===== src/rtl/adder_tree_pipe.sv =====
`default_nettype none
// adder_tree_pipe -- pipelined M-operand unsigned adder tree, one register per level,
// wrap/saturate N-bit result, valid/ready with full backpressure.   rev 1.0
module adder_tree_pipe #(
  parameter  int N = 8,
  parameter  int M = 9,
  localparam int L = $clog2(M),
  localparam int W = N + $clog2(M)
) (
  input  logic           clk,
  input  logic           rst,
  input  logic [M*N-1:0] ops,
  input  logic           in_valid,
  output logic           in_ready,
  input  logic           mode,
  output logic           out_valid,
  input  logic           out_ready,
  output logic [N-1:0]   res,
  output logic [W-1:0]   sum,
  output logic           ovf
);

  localparam int HALF = (M + 1) / 2;

  function automatic int lvl_cnt(input int k);
    lvl_cnt = (M + (1 << k) - 1) >> k;
  endfunction

  // Level k holds values below 2^(N+k); masking makes the unused upper bits constant.
  function automatic logic [W-1:0] lvl_mask(input int k);
    lvl_mask = '0;
    for (int b = 0; b < W; b++)
      if (b < N + k) lvl_mask[b] = 1'b1;
  endfunction

  logic                      en;
  logic [L:1]                valid_q;
  logic [L:0]                valid_at;
  logic [L-1:0]              mode_at;
  logic [L-1:0][M:0][W-1:0]  lvl;
  logic [L:1][M:0][W-1:0]    stage_d;
  logic [L:1][M:0][W-1:0]    stage_q;
  logic [W-1:0]              sum_d;
  logic                      ovf_d;
  logic [N-1:0]              res_d;
  logic [N-1:0]              res_q;
  logic                      ovf_q;

  assign en       = out_ready | ~out_valid;
  assign in_ready = en;
  assign valid_at = {valid_q, in_valid};

  always_comb begin
    lvl = '0;
    for (int j = 0; j < M; j++)
      lvl[0][j] = {{(W-N){1'b0}}, ops[j*N +: N]};
    for (int k = 1; k < L; k++)
      lvl[k] = stage_q[k];
  end

  always_comb begin
    stage_d = '0;
    for (int k = 1; k <= L; k++) begin
      for (int j = 0; j < HALF; j++) begin
        if (j < lvl_cnt(k)) begin
          // An unpaired last term is forwarded as-is (adds zero).
          if (2*j + 1 < lvl_cnt(k-1))
            stage_d[k][j] = (lvl[k-1][2*j] + lvl[k-1][2*j+1]) & lvl_mask(k);
          else
            stage_d[k][j] = lvl[k-1][2*j];
        end
      end
    end
  end

  generate
    if (L > 1) begin : g_mode_pipe
      logic [L-1:1] mode_q;
      always_ff @(posedge clk or negedge rst) begin
        if (!rst) begin
          mode_q <= '0;
        end else if (en) begin
          for (int k = 1; k < L; k++)
            if (valid_at[k-1]) mode_q[k] <= mode_at[k-1];
        end
      end
      assign mode_at = {mode_q, mode};
    end else begin : g_mode_direct
      assign mode_at = mode;
    end
  endgenerate

  assign sum_d = stage_d[L][0];
  assign ovf_d = |sum_d[W-1:N];
  assign res_d = (mode_at[L-1] && ovf_d) ? {N{1'b1}} : sum_d[N-1:0];

  // Data only loads behind a valid beat, so bubbles never disturb the held outputs.
  always_ff @(posedge clk or negedge rst) begin
    if (!rst) begin
      valid_q <= '0;
      stage_q <= '0;
      res_q   <= '0;
      ovf_q   <= 1'b0;
    end else if (en) begin
      valid_q <= valid_at[L-1:0];
      for (int k = 1; k <= L; k++)
        if (valid_at[k-1]) stage_q[k] <= stage_d[k];
      if (valid_at[L-1]) begin
        res_q <= res_d;
        ovf_q <= ovf_d;
      end
    end
  end

  assign out_valid = valid_at[L];
  assign sum       = stage_q[L][0];
  assign res       = res_q;
  assign ovf       = ovf_q;

endmodule
`default_nettype wire


===== config.mk =====
export PLATFORM = ihp-sg13g2
export DESIGN_NAME = adder_tree_pipe
export DESIGN_NICKNAME = d
export VERILOG_FILES = /design/src/rtl/adder_tree_pipe.sv
export SDC_FILE = /design/constraint.sdc
export NUM_CORES = 1
export LEC_CHECK = 0
export ABC_AREA = 0
export BUFFER_PORTS_ARGS = -buffer_cell sg13g2_buf_2
export CORE_MARGIN = 24
export CORE_UTILIZATION = 40
export CTS_BUF_LIST = sg13g2_buf_4 sg13g2_buf_8
export DETAILED_ROUTE_END_ITERATION = 8
export GPL_TIMING_DRIVEN = 0
export PLACE_DENSITY = 0.65
export SETUP_SLACK_MARGIN = 0.2
export SLEW_MARGIN = 10
export SYNTH_ARGS = -nofsm -noshare
export SYNTH_HDL_FRONTEND = slang
export SYNTH_SLANG_ARGS = --single-unit

===== constraint.sdc =====
create_clock -name clk -period 1.9 [get_ports clk]
set_clock_uncertainty 0.1 [all_clocks]
set_input_delay 0.19 -clock clk [delete_from_list [all_inputs] [get_ports clk]]
set_output_delay 0.19 -clock clk [all_outputs]
set_load 0.02 [all_outputs]

==> run_results.csv, run 1 <==
group,metric,value,unit
setup_path,criticalPathCategory,"input pin to flip-flop",
floorplan,fp.coreArea,32300,µm²
timing,finalHoldViolations,0,
cells_and_area,nFillCells,1875,
clock_tree,clk_latency,0.31,ns
timing,finalCriticalPeriod,1.60,ns
clock_tree,clock-root-buffer,"buf_8",
timing,tightestPinTransition,0.309,ns
grt,grtUsageTotal,0.0651,
cells_and_area,final_area,15900,µm²
setup_path,path_delay_family,"compound AO/OA/AOI/OAI gates",
status,violations,"fanout limit",
setup_path,worst_path_largest_cell_delay,0.34,ns
power,ir_drop,0.00739,V
setup_path,endpoint_kind,"flip-flop",
worst_hold_path,worstHoldPathCells,3,
logic_synthesis,synth_comb_area_leader,"simple AND/OR/NAND/NOR gates",
place,placed_cell_area,14400,µm²
logic_synthesis,synth_compound_area_frac,0.148,
logic_synthesis,synth_top_area_frac,0.439,
drt,wl_per_cell,23.7,µm
logic_synthesis,yosysMostFrequentCell,"dfrbpq_1",
setup_path,slowest_stage,"dlygate4sd3_1",
logic_synthesis,yosys.area.top_type,"dfrbpq_1",
cells_and_area,layout-drive-gt1-share,0.143,
cells_and_area,post-route-util,0.490,
grt,antenna_found_initial,0,
timing,holdWs,0.0255,ns
logic_synthesis,yosysUniqueCellTypes,26,
timing,drv_fanout,1,
worst_hold_path,min_from,"ops[56]",
cells_and_area,diodes,0,
logic_synthesis,syn_avg_cell_area,15.4,µm²
drt,vias_per_cell,5.86,
setup_path,crit_path_frequent_cell,"o21ai_1",
grt,first_global_vias,6419,
floorplan,start_util,0.411,
grt,grt_max_degree,17,
drt,metal3WireLength,11800,µm
logic_synthesis,synth.area.top_cells,"dfrbpq_1 44%, xnor2_1 11%, o21ai_1 7.5%, nand2_1 6.2%, mux2_1 5.2%",
logic_synthesis,synth_seq_cells,119,
timing,tns,0,ns
drt,routed_wl,25400,µm
cells_and_area,multi_input_area,6800,µm²
timing,fmax,624,MHz
setup_path,worst_ep_required_time,1.97,ns
timing,slew_viol_final,0,
logic_synthesis,synth_warnings,1,
power,p_per_area,771,nW/µm²
place,dp_cells,995,
power,power.total,12.2,mW
floorplan,rows,47,
drt,drt_iter0_markers,277,
setup_path,cp_cell_sequence,"dlygate4sd3_1 -> buf_2 -> a22oi_1 -> or2_1 -> a21oi_1 -> o21ai_1 -> a221oi_1 -> xnor2_1 -> o21ai_1",
drt,firstDrtPassIters,4,
drt,drc,0,
cells_and_area,fin_cells,1068,
clock_tree,cts_max_path_buffers,3,
grt,overflow,0,
floorplan,die_w,230,µm
timing,setup_ws,0.297,ns
place,io_buffers,93,
logic_synthesis,synth_common_cells,"119 x dfrbpq_1, 114 x nand2_1, 110 x o21ai_1, 104 x xnor2_1, 60 x buf_1",
drt,metal2Wirelength,12900,µm
floorplan,io_pins,100,
power,leakage,1130,nW
cells_and_area,register_area,5830,µm²
clock_tree,clock_sinks,119,
place,hpwl,19900,µm
setup_path,ff2ff_path_depth,9,
drt,wl_metal4,677,µm
timing,grt_setup_unrepaired,"false",
setup_path,cp.buffers_inverters,2,
floorplan,nWellTaps,0,
setup_path,reg2reg_from,"lvl[374]",
setup_path,worstPathArrival,1.67,ns
clock_tree,cts.clk_slew.worst_paths,0.02,ns
logic_synthesis,synth_xor_area_frac,0.139,
worst_hold_path,hold_end,"lvl[156]",
clock_tree,htreeDepth,5,
drt,vias,6258,
timing,period_share,0.844,
clock_tree,cts_tree,"done",
place,gp_congestion,0.534,
clock_tree,cts_made_buffers,49,
setup_path,cp_max_fo,4,
setup_path,r2r-end,"sum[9]",
logic_synthesis,syn-instance-count,859,
floorplan,fp.dieArea,53000,µm²
drt,drtAntennaViolNets,0,
place,pre_cts_ws,0.0670,ns
run,maxCapViolations,0,
cells_and_area,syn2layout_area_growth,19.5,%
setup_path,worst_setup_path_start_kind,"input pin",
logic_synthesis,synth_nets,936,
logic_synthesis,synthSimpleGateAreaFrac,0.173,
logic_synthesis,seq_area_frac_synth,0.439,
logic_synthesis,synth_mux_area_frac,0.0520,
grt,grt_pass1_wl,40100,µm
timing,slew_headroom,0.877,
timing,setup_viol,0,
worst_hold_path,min_path_type,"input pin to flip-flop",
setup_path,r2r_slack,0.31,ns
logic_synthesis,synthFlopType,"dfrbpq_1",
logic_synthesis,syn-cell-area,13300,µm²
floorplan,die_h,230,µm
cells_and_area,layout.nets,1138,
status,status,"finished with violations",
## state kept, by name, indices dropped and copies added, names as in the netlist
name and cells:
lvl 91, sum 12, res 8, valid_q 4, g_mode_pipe.mode_q 3, ovf 1
## cell type report
cell class                      count  share of cell area
Multi-Input combinational cell    641               0.429
Clock inverter                      9             0.00309
Sequential cell                   119               0.368
Buffer                             60              0.0275
Clock buffer                       49              0.0729
Inverter                           39              0.0134
Timing Repair Buffer              151              0.0863
## metal layers
layer | up-vias | part of all wire | track usage
Metal3 | 97 | 0.46 | 0.109
Metal4 | 0 | 0.027 | 0
Metal2 | 2749 | 0.51 | 0.156
Metal5 | - | 0 | 0
Metal1 | 3412 | - | -
## worst max-delay path by stage
stage | start | to | slack (ns) | cells past startpoint
2_1_floorplan | lvl[360] | sum[10] | 0.41 | 7
3_3_place_gp | rst | lvl[148] | -0.13 | 1
3_5_place_dp | out_ready | lvl[151] | 0.07 | 10
4_1_cts | lvl[372] | sum[11] | 0.23 | 8
5_1_grt | lvl[240] | lvl[369] | 0.19 | 9
6_report | ops[8] | lvl[127] | 0.30 | 9
## cells in the final DEF, fill, tap and decap left out, types with 2 or more instances in the layout
cell type	n
xor2_1	23
or3_1	2
a22oi_1	17
nor2b_1	3
and2_1	22
nand3b_1	2
nand4_1	6
a221oi_1	19
dlygate4sd3_1	10
xnor2_1	104
mux2_1	38
nor2_1	53
nand2b_1	10
a21o_1	13
or2_1	16
and3_1	7
buf_1	101
inv_1	48
dfrbpq_1	118
buf_8	49
a21oi_1	36
nand3_1	18
buf_2	100
nand2_1	114
o21ai_1	110
nor3_1	24
## repair_timing
action / CTS / global route
hold buffers: 10 / 0
setup buffers: 3 / 2
setup endpoints to repair: 30 / 31
resized for setup: 1 / 7
endpoints found under the hold margin: 10 / 0
cloned: 0 / 0
pin swaps: 1 / 2
## worst register-to-register path, stage delays in order, from the launching register on
cell and delay (ns):
dfrbpq_1 0.25, a21oi_1 0.10, a221oi_1 0.16, buf_2 0.13, o21ai_1 0.13, a221oi_1 0.23, buf_1 0.13, or3_2 0.09
nand3_1 0.07, nor2b_1 0.09
## report_power, final
group / internal, mW / switching, mW / total (mW)
Sequential: 4.88 / 0.453 / 5.34
Combinational: 1.87 / 2.25 / 4.11
Clock: 1.90 / 0.879 / 2.77
Total: 8.65 / 3.58 / 12.2
## kinds of logic after synthesis
kind of cell,Yosys count
compound gates,196
xor+xnor,127
buf+inv,99
flops,119
mux,38
simple gates,280
(Power assumes the default switching activity.)
==> run 2: changes to the inputs <==
PLACE_DENSITY = 0.67   (was 0.65)
clock period = 1.36 ns   (was 1.9 ns; I/O delays follow)
==> run_results.csv, run 2 (synthesized netlist as in run 1, its figures left out) <==
group,metric,value,unit
place,pre_cts_ws,-0.431,ns
setup_path,worstSetupStartpoint,"lvl[361]",
worst_hold_path,min_path_type,"input pin to flip-flop",
cells_and_area,diodes,0,
place,io_buffers,93,
floorplan,die_h,230,µm
run,maxCapViolations,0,
setup_path,crit_path_end,"sum[11]",
setup_path,cp_cell_sequence,"nand3_1 -> a221oi_1 -> o21ai_1 -> a221oi_1 -> o21ai_1 -> buf_1 -> nor3_2 -> a21o_1",
setup_path,worst_setup_path_start_kind,"flip-flop",
timing,period_share,1.15,
drt,routed_wl,27200,µm
power,share_comb_of_total_power,0.413,
cells_and_area,layout-drive-gt1-share,0.248,
floorplan,io_pins,100,
floorplan,die_w,230,µm
setup_path,worstPathArrival,1.64,ns
cells_and_area,nFillCells,1715,
setup_path,slowest_stage,"a221oi_1",
floorplan,fp.coreArea,32300,µm²
status,status,"finished with violations",
setup_path,ff2ff_path_depth,8,
power,power_frac_clock,0.200,
timing,setup_ws,-0.198,ns
power,p_switching,5.58,mW
clock_tree,cts_max_path_buffers,3,
cells_and_area,register_area,5850,µm²
power,p_seq_frac,0.386,
timing,drv_fanout,1,
power,leakage,1020,nW
setup_path,cp_max_fo,4,
clock_tree,clk_latency,0.30,ns
worst_hold_path,min_from,"ops[32]",
floorplan,nWellTaps,0,
place,gp_congestion,0.528,
timing,holdWs,0.0183,ns
setup_path,worst_path_largest_cell_delay,0.29,ns
clock_tree,cts.clk_slew.worst_paths,0.02,ns
timing,finalHoldViolations,0,
floorplan,fp.dieArea,53000,µm²
power,p_int,13.8,mW
power,ir_drop,0.0151,V
power,sw_frac_of_total,0.287,
timing,slew_headroom,0.896,
setup_path,endpoint_kind,"flip-flop",
setup_path,reg2reg_from,"lvl[361]",
cells_and_area,largest_reg_flops,91,
cells_and_area,layout.nets,1241,
drt,wl_per_cell,23.2,µm
grt,grt_pass1_wl,40200,µm
grt,antenna_found_initial,0,
drt,vias,6653,
setup_path,r2r-end,"sum[11]",
cells_and_area,layout_commonest_cell,"buf_1",
power,p_per_area,1050,nW/µm²
grt,grtUsageTotal,0.0651,
clock_tree,cts_tree,"done",
timing,grt_setup_unrepaired,"true",
drt,firstDrtPassIters,4,
setup_path,criticalPathCategory,"flip-flop to flip-flop",
timing,finalCriticalPeriod,1.56,ns
drt,drtAntennaViolNets,0,
timing,setup_viol,29,
clock_tree,clock_sinks,119,
setup_path,worst_ep_required_time,1.45,ns
clock_tree,htreeDepth,5,
floorplan,rows,47,
cells_and_area,final_cell_mix,"121 x buf_1, 113 x buf_2, 110 x o21ai_1, 106 x dfrbpq_1, 104 x xnor2_1",
clock_tree,cts_made_buffers,49,
timing,fmax,642,MHz
power,power.total,19.4,mW
drt,drt_iter0_markers,275,
drt,drc,0,
grt,overflow,0,
place,hpwl,19200,µm
cells_and_area,syn2layout_area_growth,39.7,%
setup_path,r2r_slack,-0.20,ns
clock_tree,clock-root-buffer,"buf_8",
timing,tightestPinTransition,0.261,ns
timing,tns,-2.79,ns
status,violations,"fanout limit, setup timing",
floorplan,start_util,0.411,
grt,grt_max_degree,17,
drt,vias_per_cell,5.67,
cells_and_area,multi_input_area,7030,µm²
timing,slew_viol_final,0,
grt,first_global_vias,6511,
-- run 2: cell count changes in the layout (fill, tap and decap cells not counted), moves of 11 or more --
cell | previous run | this run
buf_16 | 0 | 28
nand2_2 | 0 | 30
dlygate4sd3_1 | 10 | 21
dfrbpq_1 | 118 | 106
a21oi_1 | 36 | 21
nand2_1 | 114 | 84
a21oi_2 | 1 | 16
buf_1 | 101 | 121
dfrbpq_2 | 1 | 13
buf_8 | 49 | 77
buf_2 | 100 | 113
-- run 2: layout make-up --
| cell class | count | share of cell area |
|---|---|---|
| flip-flops and latches | 119 | 0.316 |
| clock buffers | 49 | 0.0623 |
| inverters | 39 | 0.0117 |
| clock inverters | 12 | 0.00352 |
| repair buffers | 254 | 0.168 |
| multi-input cells | 641 | 0.379 |
| plain buffers | 60 | 0.0593 |
-- run 2: worst min path at each step --
stage,endpoint,slack [ns],cells after the start
after floorplan,g_mode_pipe.mode_q[1],0.13,0
after global placement,res[5],0.17,2
after CTS,lvl[140],0.004,4
final,lvl[145],0.02,4
after global routing,lvl[145],0.02,4
after detailed placement,sum[8],0.18,2
-- run 2: power by group through the flow --
| stage | Sequential (mW) | Clock, mW | Combinational (mW) |
|---|---|---|---|
| floorplan | 7.49 | 0 | 4.31 |
| global placement | 7.49 | 0 | 5.57 |
| detailed placement | 7.51 | 0 | 5.81 |
| CTS | 7.47 | 3.92 | 6.72 |
| global route | 7.64 | 4.10 | 8.74 |
| finish | 7.51 | 3.89 | 8.03 |
-- run 2: critical path, delay by kind of cell, from the launching register on --
family,cells,cell delay [ns]
buffers and inverters,1,0.10
AOI/OAI and AO/OA,5,0.89
DFF,1,0.20
and+or+nand+nor,2,0.17
-- run 2: layer usage --
layer	wire, µm	up-vias	global-route usage
Metal5	0	-	0
Metal4	315	0	0
Metal3	11700	77	0.105
Metal2	15200	2951	0.161
Metal1	-	3625	-
-- run 2: metrics by stage --
step                      instances  utilization  area (µm²)
after CTS                      1123        0.526       17000
after floorplan                 859            -       13400
after global placement          952        0.441       14200
final                          1174        0.574       18500
after detailed placement        996        0.451       14600
after global routing           1174        0.574       18500
-- run 2: timing repair --
item / in CTS / in global routing
hold endpoints to repair: 15 / 0
hold buffers: 21 / 0
endpoints found under the setup margin: 111 / 103
gates resized for setup: 96 / 125
setup buffers: 45 / 51
pin swaps: 39 / 40
==> run 3: changes to the inputs <==
CORE_UTILIZATION = 35   (was 40)
PLACE_DENSITY = 0.61   (was 0.67)
==> run_results.csv, run 3 (synthesized netlist as in run 1, its figures left out) <==
group,metric,value,unit
clock_tree,cts_made_buffers,49,
drt,drt_iter0_markers,239,
status,status,"finished with violations",
floorplan,io_pins,100,
setup_path,crit_path_end,"sum[9]",
cells_and_area,layout.nets,1217,
cells_and_area,post-route-util,0.499,
setup_path,worstSetupStartpoint,"lvl[360]",
floorplan,fp.coreArea,36700,µm²
cells_and_area,diodes,0,
timing,drv_fanout,1,
cells_and_area,fin_cells,1150,
grt,antenna_found_initial,0,
cells_and_area,final_cell_mix,"116 x buf_2, 110 x o21ai_1, 104 x xnor2_1, 102 x dfrbpq_1, 99 x buf_1",
floorplan,rows,50,
setup_path,slowest_stage,"dfrbpq_2",
setup_path,cp_cell_sequence,"nand3_1 -> a221oi_1 -> buf_2 -> o21ai_1 -> a221oi_1 -> buf_1 -> buf_1 -> o21ai_1 -> nand3_1 -> nor2b_1",
drt,vias_per_cell,5.60,
drt,drc,0,
cells_and_area,nFillCells,2102,
timing,finalHoldViolations,0,
setup_path,cp_max_fo,4,
drt,firstDrtPassIters,4,
drt,vias,6436,
timing,setup_ws,-0.120,ns
status,violations,"fanout limit, setup timing",
drt,wl_per_cell,23.0,µm
grt,grtUsageTotal,0.0587,
setup_path,reg2reg_from,"lvl[360]",
setup_path,ff2ff_path_depth,10,
worst_hold_path,min_path_type,"input pin to flip-flop",
grt,grt_pass1_wl,41100,µm
power,p_per_area,1040,nW/µm²
timing,fmax,676,MHz
place,dp_cells,996,
power,power.total,19.0,mW
grt,grt_use_metal4,0.000519,
setup_path,criticalPathCategory,"flip-flop to flip-flop",
timing,holdWs,0.0181,ns
drt,drtAntennaViolNets,0,
setup_path,worst_setup_path_start_kind,"flip-flop",
floorplan,die_h,243,µm
cells_and_area,syn2layout_area_growth,38.2,%
place,pre_cts_ws,-0.418,ns
floorplan,fp.dieArea,58900,µm²
cells_and_area,final_area,18300,µm²
clock_tree,htreeDepth,5,
setup_path,r2r-end,"sum[9]",
setup_path,r2r_slack,-0.12,ns
clock_tree,cts_tree,"done",
setup_path,worst_path_largest_cell_delay,0.20,ns
grt,overflow,0,
timing,grt_setup_unrepaired,"true",
grt,top_usage_layer,"Metal2",
setup_path,worst_ep_required_time,1.44,ns
grt,grt_max_degree,17,
timing,setup_viol,24,
power,p_switching,5.40,mW
drt,routed_wl,26500,µm
floorplan,die_w,243,µm
timing,period_share,1.09,
grt,gr-usage-metal2,0.139,
clock_tree,clock-root-buffer,"buf_8",
place,gp_congestion,0.525,
place,io_buffers,93,
setup_path,worstPathArrival,1.56,ns
run,maxCapViolations,0,
floorplan,start_util,0.361,
power,p_int,13.6,mW
setup_path,endpoint_kind,"flip-flop",
timing,finalCriticalPeriod,1.48,ns
timing,tns,-1.46,ns
floorplan,nWellTaps,0,
grt,metal3_usage,0.0989,
cells_and_area,largest_reg_flops,91,
cells_and_area,layout-drive-gt1-share,0.251,
power,ir_drop,0.0221,V
clock_tree,cts.clk_slew.worst_paths,0.02,ns
cells_and_area,layout_commonest_cell,"buf_2",
clock_tree,clock_sinks,119,
place,placed_cell_area,14600,µm²
timing,tightestPinTransition,0.251,ns
clock_tree,clk_latency,0.30,ns
place,hpwl,19300,µm
timing,slew_viol_final,0,
power,power_frac_clock,0.204,
power,p_seq_frac,0.395,
power,share_comb_of_total_power,0.401,
grt,first_global_vias,6721,
timing,slew_headroom,0.900,
clock_tree,cts_max_path_buffers,3,
power,sw_frac_of_total,0.284,
power,leakage,1300,nW
==> run 3: power by group through the flow <==
stage	Sequential (mW)	Clock (mW)	Combinational, mW
finish	7.51	3.88	7.62
global route	7.64	4.09	8.38
CTS	7.49	3.92	6.75
detailed placement	7.51	0	5.82
global placement	7.50	0	5.61
floorplan	7.49	0	4.31
==> run 3: critical path, delay by kind of cell, from the launching register on <==
family	cells	cell delay [ns]
buf+inv	3	0.32
compound gates	4	0.51
simple gates	3	0.24
flops	1	0.20
==> run 3: how the worst min path moves through the flow <==
stage | startpoint | endpoint | cells past startpoint | slack, ns
3_5_place_dp | sum[8] | sum[8] | 2 | 0.18
5_1_grt | ops[23] | lvl[140] | 4 | 0.005
3_3_place_gp | res[5] | res[5] | 2 | 0.17
2_1_floorplan | rst | g_mode_pipe.mode_q[1] | 0 | 0.13
4_1_cts | ops[8] | lvl[121] | 4 | 0.002
6_report | ops[40] | lvl[145] | 4 | 0.02
==> run 3: metal layers <==
layer	vias to the layer above	routed length [µm]
Metal1	3575	-
Metal5	-	0
Metal2	2809	14500
Metal4	0	229
Metal3	52	11800
==> run 3: area by class of cell <==
class,count,area (µm²),area share
timing repair buffer,230,3020,0.165
clock inverter,12,65.3,0.00356
inverter,39,218,0.0119
sequential,119,5860,0.320
multi-input combinational,641,7000,0.382
buffer,60,1020,0.0554
clock buffer,49,1160,0.0630
==> run 3: repair_timing <==
| action | CTS | global route |
|---|---|---|
| endpoints found under the hold margin | 14 | 0 |
| setup buffers | 45 | 29 |
| pin swaps | 38 | 45 |
| setup endpoints to repair | 111 | 106 |
| resized for setup | 110 | 99 |
| hold buffers | 19 | 0 |
| cloned | 0 | 0 |
